### src/rtl/brick_move_ctrl.sv
// Move initiator for three brick piles: checks legality, then pulses moins on src and plus on dst.
// Optional build macro MOVE_COUNT_EN adds the saturating nb_moves_o counter of completed moves.
module brick_move_ctrl #(
    parameter int unsigned W    = 3,
    parameter int unsigned HMAX = 7
) (
    input  logic         clk,
    input  logic         reset,
    input  logic         req_i,
    input  logic [1:0]   src_i,
    input  logic [1:0]   dst_i,
    input  logic [W-1:0] h0_i,
    input  logic [W-1:0] h1_i,
    input  logic [W-1:0] h2_i,
    output logic [2:0]   plus_o,
    output logic [2:0]   moins_o,
    output logic         busy_o,
    output logic         done_o,
    output logic         err_o,
    output logic [1:0]   err_code_o
`ifdef MOVE_COUNT_EN
    ,
    output logic [7:0]   nb_moves_o
`endif
);

    localparam logic [2:0] StIdle  = 3'd0;
    localparam logic [2:0] StCheck = 3'd1;
    localparam logic [2:0] StTake  = 3'd2;
    localparam logic [2:0] StPut   = 3'd3;
    localparam logic [2:0] StFin   = 3'd4;

    localparam logic [1:0] ErrNone  = 2'b00;
    localparam logic [1:0] ErrIndex = 2'b01;
    localparam logic [1:0] ErrEmpty = 2'b10;
    localparam logic [1:0] ErrFull  = 2'b11;

    localparam logic [W-1:0] HMaxW = W'(HMAX);

    logic [2:0]   state_q, state_d;
    logic [1:0]   src_q, src_d;
    logic [1:0]   dst_q, dst_d;
    logic [1:0]   fault_q, fault_d;
    logic [2:0]   plus_q, plus_d;
    logic [2:0]   moins_q, moins_d;
    logic         busy_q, busy_d;
    logic         done_q, done_d;
    logic         err_q, err_d;
    logic [1:0]   err_code_q, err_code_d;

    logic [W-1:0] h_src;
    logic [W-1:0] h_dst;
    logic [1:0]   fault;

    // Height lookup through the latched indices; index 3 is rejected before it matters.
    always_comb begin
        h_src = h0_i;
        unique case (src_q)
            2'd1:    h_src = h1_i;
            2'd2:    h_src = h2_i;
            default: h_src = h0_i;
        endcase
    end

    always_comb begin
        h_dst = h0_i;
        unique case (dst_q)
            2'd1:    h_dst = h1_i;
            2'd2:    h_dst = h2_i;
            default: h_dst = h0_i;
        endcase
    end

    always_comb begin
        fault = ErrNone;
        if (src_q == 2'd3 || dst_q == 2'd3 || src_q == dst_q) begin
            fault = ErrIndex;
        end else if (h_src == '0) begin
            fault = ErrEmpty;
        end else if (h_dst >= HMaxW) begin
            fault = ErrFull;
        end
    end

    // A rejected move goes CHECK -> FIN so err lands on the same cycle slot as moins would.
    always_comb begin
        state_d    = state_q;
        src_d      = src_q;
        dst_d      = dst_q;
        fault_d    = fault_q;
        plus_d     = 3'b000;
        moins_d    = 3'b000;
        busy_d     = busy_q;
        done_d     = 1'b0;
        err_d      = 1'b0;
        err_code_d = err_code_q;

        unique case (state_q)
            StIdle: begin
                if (req_i) begin
                    src_d   = src_i;
                    dst_d   = dst_i;
                    busy_d  = 1'b1;
                    state_d = StCheck;
                end
            end
            StCheck: begin
                fault_d = fault;
                state_d = (fault == ErrNone) ? StTake : StFin;
            end
            StTake: begin
                moins_d = 3'b001 << src_q;
                state_d = StPut;
            end
            StPut: begin
                plus_d  = 3'b001 << dst_q;
                state_d = StFin;
            end
            StFin: begin
                busy_d  = 1'b0;
                state_d = StIdle;
                if (fault_q == ErrNone) begin
                    done_d     = 1'b1;
                    err_code_d = ErrNone;
                end else begin
                    err_d      = 1'b1;
                    err_code_d = fault_q;
                end
            end
            default: begin
                busy_d  = 1'b0;
                state_d = StIdle;
            end
        endcase
    end

    always_ff @(posedge clk) begin
        if (reset) begin
            state_q    <= StIdle;
            src_q      <= 2'd0;
            dst_q      <= 2'd0;
            fault_q    <= ErrNone;
            plus_q     <= 3'b000;
            moins_q    <= 3'b000;
            busy_q     <= 1'b0;
            done_q     <= 1'b0;
            err_q      <= 1'b0;
            err_code_q <= ErrNone;
        end else begin
            state_q    <= state_d;
            src_q      <= src_d;
            dst_q      <= dst_d;
            fault_q    <= fault_d;
            plus_q     <= plus_d;
            moins_q    <= moins_d;
            busy_q     <= busy_d;
            done_q     <= done_d;
            err_q      <= err_d;
            err_code_q <= err_code_d;
        end
    end

    assign plus_o     = plus_q;
    assign moins_o    = moins_q;
    assign busy_o     = busy_q;
    assign done_o     = done_q;
    assign err_o      = err_q;
    assign err_code_o = err_code_q;

`ifdef MOVE_COUNT_EN
    logic [7:0] nb_moves_q, nb_moves_d;

    always_comb begin
        nb_moves_d = nb_moves_q;
        if (done_d && nb_moves_q != 8'hFF) begin
            nb_moves_d = nb_moves_q + 8'd1;
        end
    end

    always_ff @(posedge clk) begin
        if (reset) begin
            nb_moves_q <= 8'd0;
        end else begin
            nb_moves_q <= nb_moves_d;
        end
    end

    assign nb_moves_o = nb_moves_q;
`endif

endmodule

### config.mk
export PLATFORM = asap7
export DESIGN_NAME = brick_move_ctrl
export DESIGN_NICKNAME = d
export VERILOG_FILES = /design/src/rtl/brick_move_ctrl.sv
export SDC_FILE = /design/constraint.sdc
export NUM_CORES = 1
export LEC_CHECK = 0
export ABC_AREA = 1
export BUFFER_PORTS_ARGS = -buffer_cell BUFx2_ASAP7_75t_R
export CAP_MARGIN = 20
export CORE_MARGIN = 2
export CORE_UTILIZATION = 57
export CORNER = BC
export DETAILED_ROUTE_END_ITERATION = 10
export PLACE_DENSITY = 0.85
export SYNTH_ARGS = -nofsm -noshare
export SYNTH_HDL_FRONTEND = slang
export SYNTH_SLANG_ARGS = --single-unit
### constraint.sdc
# times in ps, capacitances in fF
create_clock -name clk -period 260 [get_ports clk]
set_clock_uncertainty 5 [all_clocks]
set_input_delay 0 -clock clk [delete_from_list [all_inputs] [get_ports clk]]
set_output_delay 0 -clock clk [all_outputs]
set_load 0.5 [all_outputs]
==> metrics.md, run 1 <==
| Metric | Value |
|---|---|
| Number of buffers inserted by post-CTS setup repair | 0 |
| Sequential fraction of the synthesis area | 38.8% |
| Total clock sinks | 20 |
| CTS tree | done |
| Critical path, cell by cell | XOR2x1 -> NOR2x2 -> NOR3x2 -> NOR2x2 -> NAND2x1 -> OA21x2 |
| Portion of total power attributed to sequential cells | 50.4% |
| First-pass GRT wire length | 439 um |
| Gate power share | 29.3% |
| H-tree levels | 1 |
| Peak fanout along the critical path | 7 |
| Count of endpoints failing setup in the final report | 0 |
| Net count after synthesis | 132 |
| Initial cell density of the core | 60.9% |
| Area occupied by multi-input gates | 7.51 um2 |
| Detail Route Antenna Nets | 0 |
| Number of synthesized register bits | 20 |
| Type of the worst setup path | register to register |
| Max VDD drop | 7.00 mV |
| PD cells | 14,700 nW/um2 |
| Pin count of the biggest net entering global routing | 13 |
| Drc violations | 0 |
| Number of vias after detailed routing | 1,029 |
| Number of port buffers | 26 |
| Standard cell with the maximum stage delay on the critical path | DFFHQNx1 |
| Cell with the most instances on the worst path | NOR2x2 |
| Result of the run | completed |
| Post-layout minimum cycle time | 166 ps |
| Async set or reset register ratio after synthesis | 0% |
| Post-synth cell types | 26 |
| Part of the power in the clock network | 20.3% |
| Area enclosed by the die boundary | 83.4 um2 |
| Largest stage delay on the critical path | 65 ps |
| Ratio of final minimum period to clock period | 64.0% |
| Count of standard-cell rows | 18 |
| Startpoint Class | register |
| Switching portion of total power | 33.5% |
| Post-synthesis instance area | 15.0 um2 |
| Switching power total | 0.0000923 W |
| Total Negative Setup Slacks | 0 ps |
| Arrival time reported for the critical path endpoint | 189 ps |
| Required arrival time at the worst endpoint | 283 ps |
| Number of inserted diodes | 0 |
| Core outline area | 24.7 um2 |
| Clock Latency Late Sink | 35 ps |
| Count of final max-slew check failures | 0 |
| Post-detailed-routing wire length | 263 um |
| Layout overhead on the synthesized area | 24.9% |
| First-pass iteration count of the detailed router | 2 |
| Final number of hold-violating endpoints | 0 |
| Mean instance size in the synthesized netlist | 0.129 um2 |
| Initial detailed-routing violation count | 26 |
| Post-cts sizing count | 0 |
| Routability cong. | 0.492 |
| Clock Root Buffer | BUFx2 |
| Number of buffers created by CTS | 3 |
| Number of instances in the synthesized netlist | 116 |
| Average wire per cell in the routed design | 1.37 um |
| Number of global-route vias before repair | 1,042 |
| Most frequently used flop master after synthesis | DFFHQNx1 |
| Max Freq | 6010 MHz |
| Number of vias per cell after detailed routing | 5.36 |
| Leakage Power | 11.2 nW |
| Sequential standard cell area | 5.83 um2 |
| Chip width | 9.13 um |
| HPWL Detailed | 221 um |
| PnR Total Power | 0.000275 W |
| Total M4 wirelength after detailed routing | 21 um |
| Top post-synthesis cells by count | 22 x INVx1, 20 x DFFHQNx1, 18 x NAND2x1 |
| Setup crit end kind | register |
| Fraction of final layout cells sized beyond drive strength 1 | 41.7% |
| Number of max-cap violations | 0 |
| Final-stage net count | 173 |
| Total Routing Usage GR | 3.96% |
| Top cells by area in the synthesized netlist | DFFHQNx1 39%, NAND2x1 10%, INVx1 6.4% |
| Die Y-Extent | 9.13 um |
| Maximum clock insertion buffer count | 2 |
| Routed length on M3 | 118 um |
| Transition time at the pin with the least slew margin | 65.0 ps |
| Quantity of hold-fixing buffers added after cts | 14 |
| HP Class | input port to register |
| Number of primary I/O pins | 27 |
| Most instantiated library cell after synthesis | INVx1 |
| Post-synthesis cell type with the largest combined area | DFFHQNx1 |
| Worst slew margin relative to its limit | 79.7% |
| Share of Yosys cell area claimed by the top area cell type | 38.8% |
| Number of warnings issued by yosys | 1 |
| Grt total ovfl | 0 |
| Sum of routed wire segments on M2 | 102 um |
| Total internal power | 0.000183 W |
| Unrepaired setup endpoints after global routing | no |
| Fillers | 139 |
| Clock slew at reported path FFs | 28 ps |
==> logic make-up (layout without fill, tap and decap cells) <==
kind of cell | Yosys count | count (layout) | synth area share (%)
XOR/XNOR | 3 | 3 | 3.40
buffers and inverters | 29 | 69 | 11.2
AND/OR/NAND/NOR | 47 | 47 | 33.7
AO/OA/AOI/OAI | 17 | 17 | 12.9
flip-flops | 20 | 20 | 38.8
==> flip-flops by register name, summed over array words and instances (netlist names) <==
signal and flops:
state_q 3, err_code_o 2, moins_o 3, src_q 2, dst_q 2, err_o 1
done_o 1, plus_o 3, fault_q 2, busy_o 1
==> worst paths after layout <==
path                    from          to  slack, ps  cells past startpoint
hold reg to reg   fault_q[1]      done_o         40                      1
setup / recovery    src_q[0]  state_q[2]         94                      6
hold / removal      dst_i[1]    dst_q[1]          1                      4
setup reg to reg    src_q[0]  state_q[2]         94                      6
==> power groups by stage <==
stage                     logic (W)  registers [W]  clock network [W]
final                     0.0000805       0.000139          0.0000560
after global routing      0.0000845       0.000139          0.0000601
after CTS                 0.0000809       0.000139          0.0000564
after detailed placement  0.0000757       0.000143                  0
after global placement    0.0000747       0.000143                  0
after floorplan           0.0000735       0.000138                  0
==> metal layers <==
layer / vias to the layer above / part of all wire [%] / track usage [%]
M1: 436 / - / -
M2: 524 / 39 / 8.00
M3: 48 / 45 / 7.39
M4: 21 / 8.0 / 1.84
M5: 0 / 7.2 / 2.20
M6: 0 / 0 / 0
M7: - / 0 / 0
==> metrics by stage <==
stage               hold WS, ps  util, %  cell area, um2  setup WS (ps)  cells
floorplan                  5.29        -            15.0            100    116
global placement           9.41     70.7            17.4           94.1    174
detailed placement         9.76     70.7            17.4           91.1    174
CTS                       0.855     76.0            18.7           93.8    192
global route              0.614     76.0            18.7           88.7    192
finish                     1.08     76.0            18.7           93.6    192
==> layout by cell type (no fill, tap or decap) <==
master / synthesis / layout
AO21x1: 1 / 1
OA211x2: 8 / 8
XNOR2x1: 1 / 1
AND2x4: 1 / 1
OAI21x1: 1 / 1
AOI21x1: 6 / 6
NAND3x1: 2 / 2
AND4x1: 2 / 2
NAND3x2: 1 / 1
NAND2x2: 2 / 2
INVx1: 22 / 22
OA21x2: 1 / 1
XOR2x1: 1 / 1
NOR2x1: 7 / 7
AND2x2: 1 / 1
AND3x1: 9 / 9
INVx2: 2 / 2
XNOR2x2: 1 / 1
NOR3x2: 1 / 1
BUFx2: 0 / 43
DFFHQNx1: 20 / 20
NOR2x2: 2 / 2
NOR3x1: 1 / 1
INVx3: 1 / 2
NAND2x1: 18 / 18
==> critical path, delay by kind of cell, from the launching register on <==
| kind | cells | cell delay [ps] |
|---|---|---|
| xor gates and xnor gates | 1 | 25 |
| DFF | 1 | 65 |
| and+or+nand+nor | 4 | 48 |
| AOI/OAI and AO/OA | 1 | 16 |
==> final cells by class <==
cell class,count,share of cell area [%]
clock buffers,3,1.17
clock inverters,1,0.389
inverters,25,6.14
multi-input cells,67,40.0
flip-flops and latches,20,31.1
well taps,36,5.60
repair buffers,40,15.6
Note: power is estimated with default switching activity, not from simulation.
==> run 2, diff against run 1 <==
Settings changed: CORE_UTILIZATION 57 to 53, PLACE_DENSITY 0.85 to 0.8.
Clock period 260 ps to 172 ps, I/O delays scaled along.
==> run 2 against run 1 <==
Sequential share of layout area shrank 0.45 points; die area grew 4.2%; sequential power up 50%; register-to-register slack lost 87 ps; worst hold slack improved by 0.81 ps; worst setup slack lost 87 ps; sequential cell count unchanged; cell count rose by 2.1%; critical path depth is the same; global-route usage is 0.40 points lower; largest cell class unchanged.
==> metrics.md, run 2 (synthesized netlist as in run 1, its figures left out) <==
| Metric | Value |
|---|---|
| Portion of total power attributed to sequential cells | 49.1% (was 50.4%) |
| Setup crit end kind | register (unchanged) |
| Count of final max-slew check failures | 0 (unchanged) |
| Maximum clock insertion buffer count | 2 (unchanged) |
| Layout overhead on the synthesized area | 26.7% (was 24.9%) |
| Clock Root Buffer | BUFx2 (unchanged) |
| Final number of hold-violating endpoints | 0 (unchanged) |
| Number of vias after detailed routing | 1,038 (was 1,029) |
| Drc violations | 0 (unchanged) |
| First-pass GRT wire length | 413 um (was 439 um) |
| Post-cts sizing count | 0 (unchanged) |
| CTS tree | done (unchanged) |
| Cell with the most instances on the worst path | NOR2x2 (unchanged) |
| Post-detailed-routing wire length | 254 um (was 263 um) |
| Transition time at the pin with the least slew margin | 64.1 ps (was 65.0 ps) |
| Post-layout minimum cycle time | 165 ps (was 166 ps) |
| Startpoint Class | register (unchanged) |
| Routability cong. | 0.495 (was 0.492) |
| Leakage Power | 11.5 nW (was 11.2 nW) |
| Number of buffers created by CTS | 3 (unchanged) |
| Fillers | 145 (was 139) |
| Cells after DPL | 178 (was 174) |
| Number of vias per cell after detailed routing | 5.30 (was 5.36) |
| Critical path origin | src_q[0] (unchanged) |
| Worst slew margin relative to its limit | 80.0% (was 79.7%) |
| Core outline area | 26.9 um2 (was 24.7 um2) |
| Result of the run | completed (unchanged) |
| RR Startpoint | src_q[0] (unchanged) |
| Total Routing Usage GR | 3.56% (was 3.96%) |
| Critical path, cell by cell | XOR2x1 -> NOR2x2 -> NOR3x2 -> NOR2x2 -> NAND2x1 -> OA21x2 (unchanged) |
| Area enclosed by the die boundary | 86.9 um2 (was 83.4 um2) |
| Part of the power in the clock network | 21.7% (was 20.3%) |
| Most common library cell in the layout ignoring fill and taps | BUFx2 (unchanged) |
| Initial detailed-routing violation count | 20 (was 26) |
| Peak fanout along the critical path | 7 (unchanged) |
| Number of buffers inserted by post-CTS setup repair | 0 (unchanged) |
| Number of max-cap violations | 0 (unchanged) |
| Largest stage delay on the critical path | 64 ps (was 65 ps) |
| Gate power share | 29.2% (was 29.3%) |
| Max VDD drop | 8.41 mV (was 7.00 mV) |
| Number of global-route vias before repair | 985 (was 1,042) |
| PD cells | 22,400 nW/um2 (was 14,700 nW/um2) |
| Required arrival time at the worst endpoint | 194 ps (was 283 ps) |
| Initial cell density of the core | 55.9% (was 60.9%) |
| HP Class | input port to register (unchanged) |
| Number of primary I/O pins | 27 (unchanged) |
| Slack of the worst reg-to-reg path | 7 ps (was 94 ps) |
| Pin count of the biggest net entering global routing | 12 (was 13) |
| Number of inserted diodes | 0 (unchanged) |
| Average wire per cell in the routed design | 1.30 um (was 1.37 um) |
| Number of port buffers | 26 (unchanged) |
| Final-stage net count | 175 (was 173) |
| Max Freq | 6040 MHz (was 6010 MHz) |
| First-pass iteration count of the detailed router | 2 (unchanged) |
| Count of endpoints failing setup in the final report | 0 (unchanged) |
| Standard cell with the maximum stage delay on the critical path | DFFHQNx1 (unchanged) |
| Clock slew at reported path FFs | 25 ps (was 28 ps) |
| Fraction of final layout cells sized beyond drive strength 1 | 42.4% (was 41.7%) |
| Unrepaired setup endpoints after global routing | no (unchanged) |
| Ratio of final minimum period to clock period | 96.2% (was 64.0%) |
| Commonest cells after routing, fill and taps aside | 43 x BUFx2, 22 x INVx1, 20 x DFFHQNx1 (unchanged) |
| Switching portion of total power | 32.1% (was 33.5%) |
| Count of standard-cell rows | 19 (was 18) |
| Filler-free cell count of the finished design | 196 (was 192) |
| Detail Route Antenna Nets | 0 (unchanged) |
| Clock Latency Late Sink | 34 ps (was 35 ps) |
| Total Negative Setup Slacks | 0 ps (unchanged) |
| Total internal power | 0.000290 W (was 0.000183 W) |
| Die Y-Extent | 9.32 um (was 9.13 um) |
| Total clock sinks | 20 (unchanged) |
| Arrival time reported for the critical path endpoint | 187 ps (was 189 ps) |
| HPWL Detailed | 210 um (was 221 um) |
| Switching power total | 0.000137 W (was 0.0000923 W) |
| Chip width | 9.32 um (was 9.13 um) |
| H-tree levels | 1 (unchanged) |
| Type of the worst setup path | register to register (unchanged) |
| Grt total ovfl | 0 (unchanged) |
| Startpoint of the most critical hold path | h0_i[1] (was dst_i[1]) |
-- run 2: routing by layer --
layer  track usage (%)  wire, um
M7                   0         0
M6                   0         0
M5                2.25        22
M4                1.99        26
M3                6.76       116
M2                6.60        88
-- run 2: repair_timing --
item,in CTS,in global routing
hold endpoints to repair,12,0
endpoints found under the setup margin,0,0
hold buffers,14,0
-- run 2: critical path, delay by kind of cell, from the launching register on --
family / cells / cell delay, ps
DFF: 1 / 64
and+or+nand+nor: 4 / 47
xor gates and xnor gates: 1 / 25
AOI/OAI and AO/OA: 1 / 16
-- run 2: cell type report --
cell class	count	area, um2	area share [%]
Tap cell	38	1.11	5.82
Timing Repair Buffer	42	3.09	16.2
Inverter	25	1.15	6.05
Multi-Input combinational cell	67	7.51	39.5
Clock buffer	4	0.335	1.76
Sequential cell	20	5.83	30.7
-- run 2: metrics by stage --
stage / setup slack, ps / hold WS (ps) / utilization [%] / area [um2] / power [W]
global placement: 7.51 / 9.49 / 65.8 / 17.7 / 0.000332
CTS: 7.16 / 1.72 / 70.8 / 19.0 / 0.000427
finish: 6.53 / 1.89 / 70.8 / 19.0 / 0.000426
floorplan: 12.4 / 5.29 / - / 15.0 / 0.000319
detailed placement: 5.27 / 9.90 / 65.8 / 17.7 / 0.000334
global route: 2.48 / 1.18 / 70.8 / 19.0 / 0.000438
-- run 2: path summary, 6_finish.rpt --
| kind | to | depth (start not counted) |
|---|---|---|
| max | state_q[2] | 6 |
| min | fault_q[1] | 6 |
| max reg2reg | state_q[2] | 6 |
| min reg2reg | done_o | 1 |
-- run 2: power groups by stage --
stage / combinational [W] / sequential, W / clock (W)
2_1_floorplan: 0.000111 / 0.000208 / 0
3_3_place_gp: 0.000116 / 0.000216 / 0
3_5_place_dp: 0.000117 / 0.000216 / 0
4_1_cts: 0.000125 / 0.000209 / 0.0000928
5_1_grt: 0.000130 / 0.000210 / 0.0000978
6_report: 0.000125 / 0.000209 / 0.0000926
==> run 3, diff against run 2 <==
Settings changed: BUFFER_PORTS_ARGS -buffer_cell BUFx2_ASAP7_75t_R to -buffer_cell BUFx4_ASAP7_75t_R.
==> run 3 against run 2 <==
Global-route usage up 0.29 points; first-iteration DRC count down 20%; non-clock buffer count unchanged; sequential share of layout area down 1.1 points; sequential power about the same.
==> metrics.md, run 3 (synthesized netlist as in run 1, its figures left out) <==
| Metric | Value |
|---|---|
| Startpoint of the most critical hold path | h0_i[1] (unchanged) |
| Final Instance Area | 19.7 um2 (was 19.0 um2) |
| PD cells | 21,600 nW/um2 (was 22,400 nW/um2) |
| Maximum clock insertion buffer count | 2 (unchanged) |
| Max Freq | 6040 MHz (about the same) |
| Most common library cell in the layout ignoring fill and taps | BUFx4 (was BUFx2) |
| Commonest cells after routing, fill and taps aside | 26 x BUFx4, 22 x INVx1, 20 x DFFHQNx1 (was 43 x BUFx2, 22 x INVx1, 20 x DFFHQNx1) |
| Result of the run | completed (unchanged) |
| Die Y-Extent | 9.32 um (unchanged) |
| Chip width | 9.32 um (unchanged) |
| Critical path origin | src_q[0] (unchanged) |
| Number of buffers inserted by post-CTS setup repair | 0 (unchanged) |
| Worst slew margin relative to its limit | 79.8% (was 80.0%) |
| Post-detailed-routing wire length | 269 um (was 254 um) |
| Post-cts sizing count | 0 (unchanged) |
| First-pass iteration count of the detailed router | 2 (unchanged) |
| Number of buffers created by CTS | 3 (unchanged) |
| Final WS setup | 6.35 ps (was 6.53 ps) |
| Max VDD drop | 8.29 mV (was 8.41 mV) |
| Fraction of final layout cells sized beyond drive strength 1 | 42.4% (unchanged) |
| Detail Route Antenna Nets | 0 (unchanged) |
| Unrepaired setup endpoints after global routing | no (unchanged) |
| Fillers | 141 (was 145) |
| Number of global-route vias before repair | 1,021 (was 985) |
| Total Negative Setup Slacks | 0 ps (unchanged) |
| Required arrival time at the worst endpoint | 195 ps (was 194 ps) |
| Count of endpoints failing setup in the final report | 0 (unchanged) |
| Average wire per cell in the routed design | 1.37 um (was 1.30 um) |
| H-tree levels | 1 (unchanged) |
| Routability cong. | 0.495 (about the same) |
| Clock Latency Late Sink | 35 ps (was 34 ps) |
| First-pass GRT wire length | 436 um (was 413 um) |
| Dpl ws | 4.16 ps (was 5.27 ps) |
| Total clock sinks | 20 (unchanged) |
| Clock Root Buffer | BUFx2 (unchanged) |
| Count of final max-slew check failures | 0 (unchanged) |
| Count of standard-cell rows | 19 (unchanged) |
| Drc violations | 0 (unchanged) |
| Final-stage net count | 175 (unchanged) |
| Number of port buffers | 26 (unchanged) |
| Number of vias after detailed routing | 1,032 (was 1,038) |
| Core outline area | 26.9 um2 (unchanged) |
| Ratio of final minimum period to clock period | 96.3% (was 96.2%) |
| Grt total ovfl | 0 (unchanged) |
| Pin count of the biggest net entering global routing | 13 (was 12) |
| Number of inserted diodes | 0 (unchanged) |
| Initial detailed-routing violation count | 16 (was 20) |
| Startpoint Class | register (unchanged) |
| HPWL Detailed | 219 um (was 210 um) |
| Post-layout minimum cycle time | 166 ps (was 165 ps) |
| Area enclosed by the die boundary | 86.9 um2 (unchanged) |
| Layout overhead on the synthesized area | 31.5% (was 26.7%) |
| Placed cell area | 18.4 um2 (was 17.7 um2) |
| Peak fanout along the critical path | 7 (unchanged) |
| Initial cell density of the core | 55.9% (unchanged) |
| Number of vias per cell after detailed routing | 5.27 (was 5.30) |
| Clock slew at reported path FFs | 28 ps (was 25 ps) |
| Setup crit end kind | register (unchanged) |
| Final number of hold-violating endpoints | 0 (unchanged) |
| Type of the worst setup path | register to register (unchanged) |
| Number of max-cap violations | 0 (unchanged) |
| Leakage Power | 12.4 nW (was 11.5 nW) |
| Transition time at the pin with the least slew margin | 64.6 ps (was 64.1 ps) |
| RR Startpoint | src_q[0] (unchanged) |
| Arrival time reported for the critical path endpoint | 189 ps (was 187 ps) |
| CTS tree | done (unchanged) |
| Number of primary I/O pins | 27 (unchanged) |
| Total Routing Usage GR | 3.85% (was 3.56%) |
| HP Class | input port to register (unchanged) |
[run 3: cell count changes in the layout (fill, tap and decap cells not counted)]
cell	before	now
BUFx2	43	17
BUFx4	0	26
BUFx4f	1	0
INVx3	1	2
[run 3: path summary, 6_finish.rpt]
path | slack [ps] | endpoint | depth (start not counted)
worst max register to register | 6 | state_q[2] | 6
worst max-delay path | 6 | state_q[2] | 6
worst min register to register | 39 | done_o | 1
worst min-delay path | 5 | fault_q[1] | 6
[run 3: worst max-delay path, stage by stage (launching register included)]
cell and delay (ps):
DFFHQNx1 64, XOR2x1 25, NOR2x2 14, NOR3x2 13, NOR2x2 11, NAND2x1 9, OA21x2 16
[run 3: what timing repair did]
action / CTS / global route
hold buffers: 14 / 0
setup endpoints to repair: 0 / 0
hold endpoints to repair: 12 / 0
[run 3: area by class of cell]
class	count	area (um2)	share of cell area, %
clock inverters	1	0.0729	0.369
well taps	38	1.11	5.61
multi-input cells	67	7.51	38.0
inverters	25	1.15	5.83
flip-flops and latches	20	5.83	29.5
clock buffers	3	0.219	1.11
repair buffers	42	3.85	19.5
[run 3: metrics by stage]
step | cells | hold WS, ps | power [W] | utilization (%)
after floorplan | 116 | 5.29 | 0.000319 | -
after CTS | 196 | 5.14 | 0.000428 | 73.5
after global routing | 196 | 4.40 | 0.000439 | 73.5
after detailed placement | 178 | 11.0 | 0.000341 | 68.6
final | 196 | 5.38 | 0.000427 | 73.5
after global placement | 178 | 10.8 | 0.000339 | 68.6
[run 3: layer usage]
layer / routed length (um) / up-vias / part of all wire, % / GRT usage [%]
M7: 0 / - / 0 / 0
M6: 0 / 0 / 0 / 0
M5: 16 / 0 / 5.9 / 1.50
M4: 21 / 18 / 7.8 / 2.03
M3: 132 / 56 / 49 / 8.16
M2: 98 / 518 / 36 / 7.04
M1: - / 440 / - / -
[run 3: where the power goes]
part	switching (W)	leakage [nW]	internal [W]	total, W
clock network	0.0000589	0.179	0.0000271	0.0000860
logic	0.0000658	8.91	0.0000663	0.000132
registers	0.0000170	3.27	0.000192	0.000209
total	0.000142	12.4	0.000286	0.000427
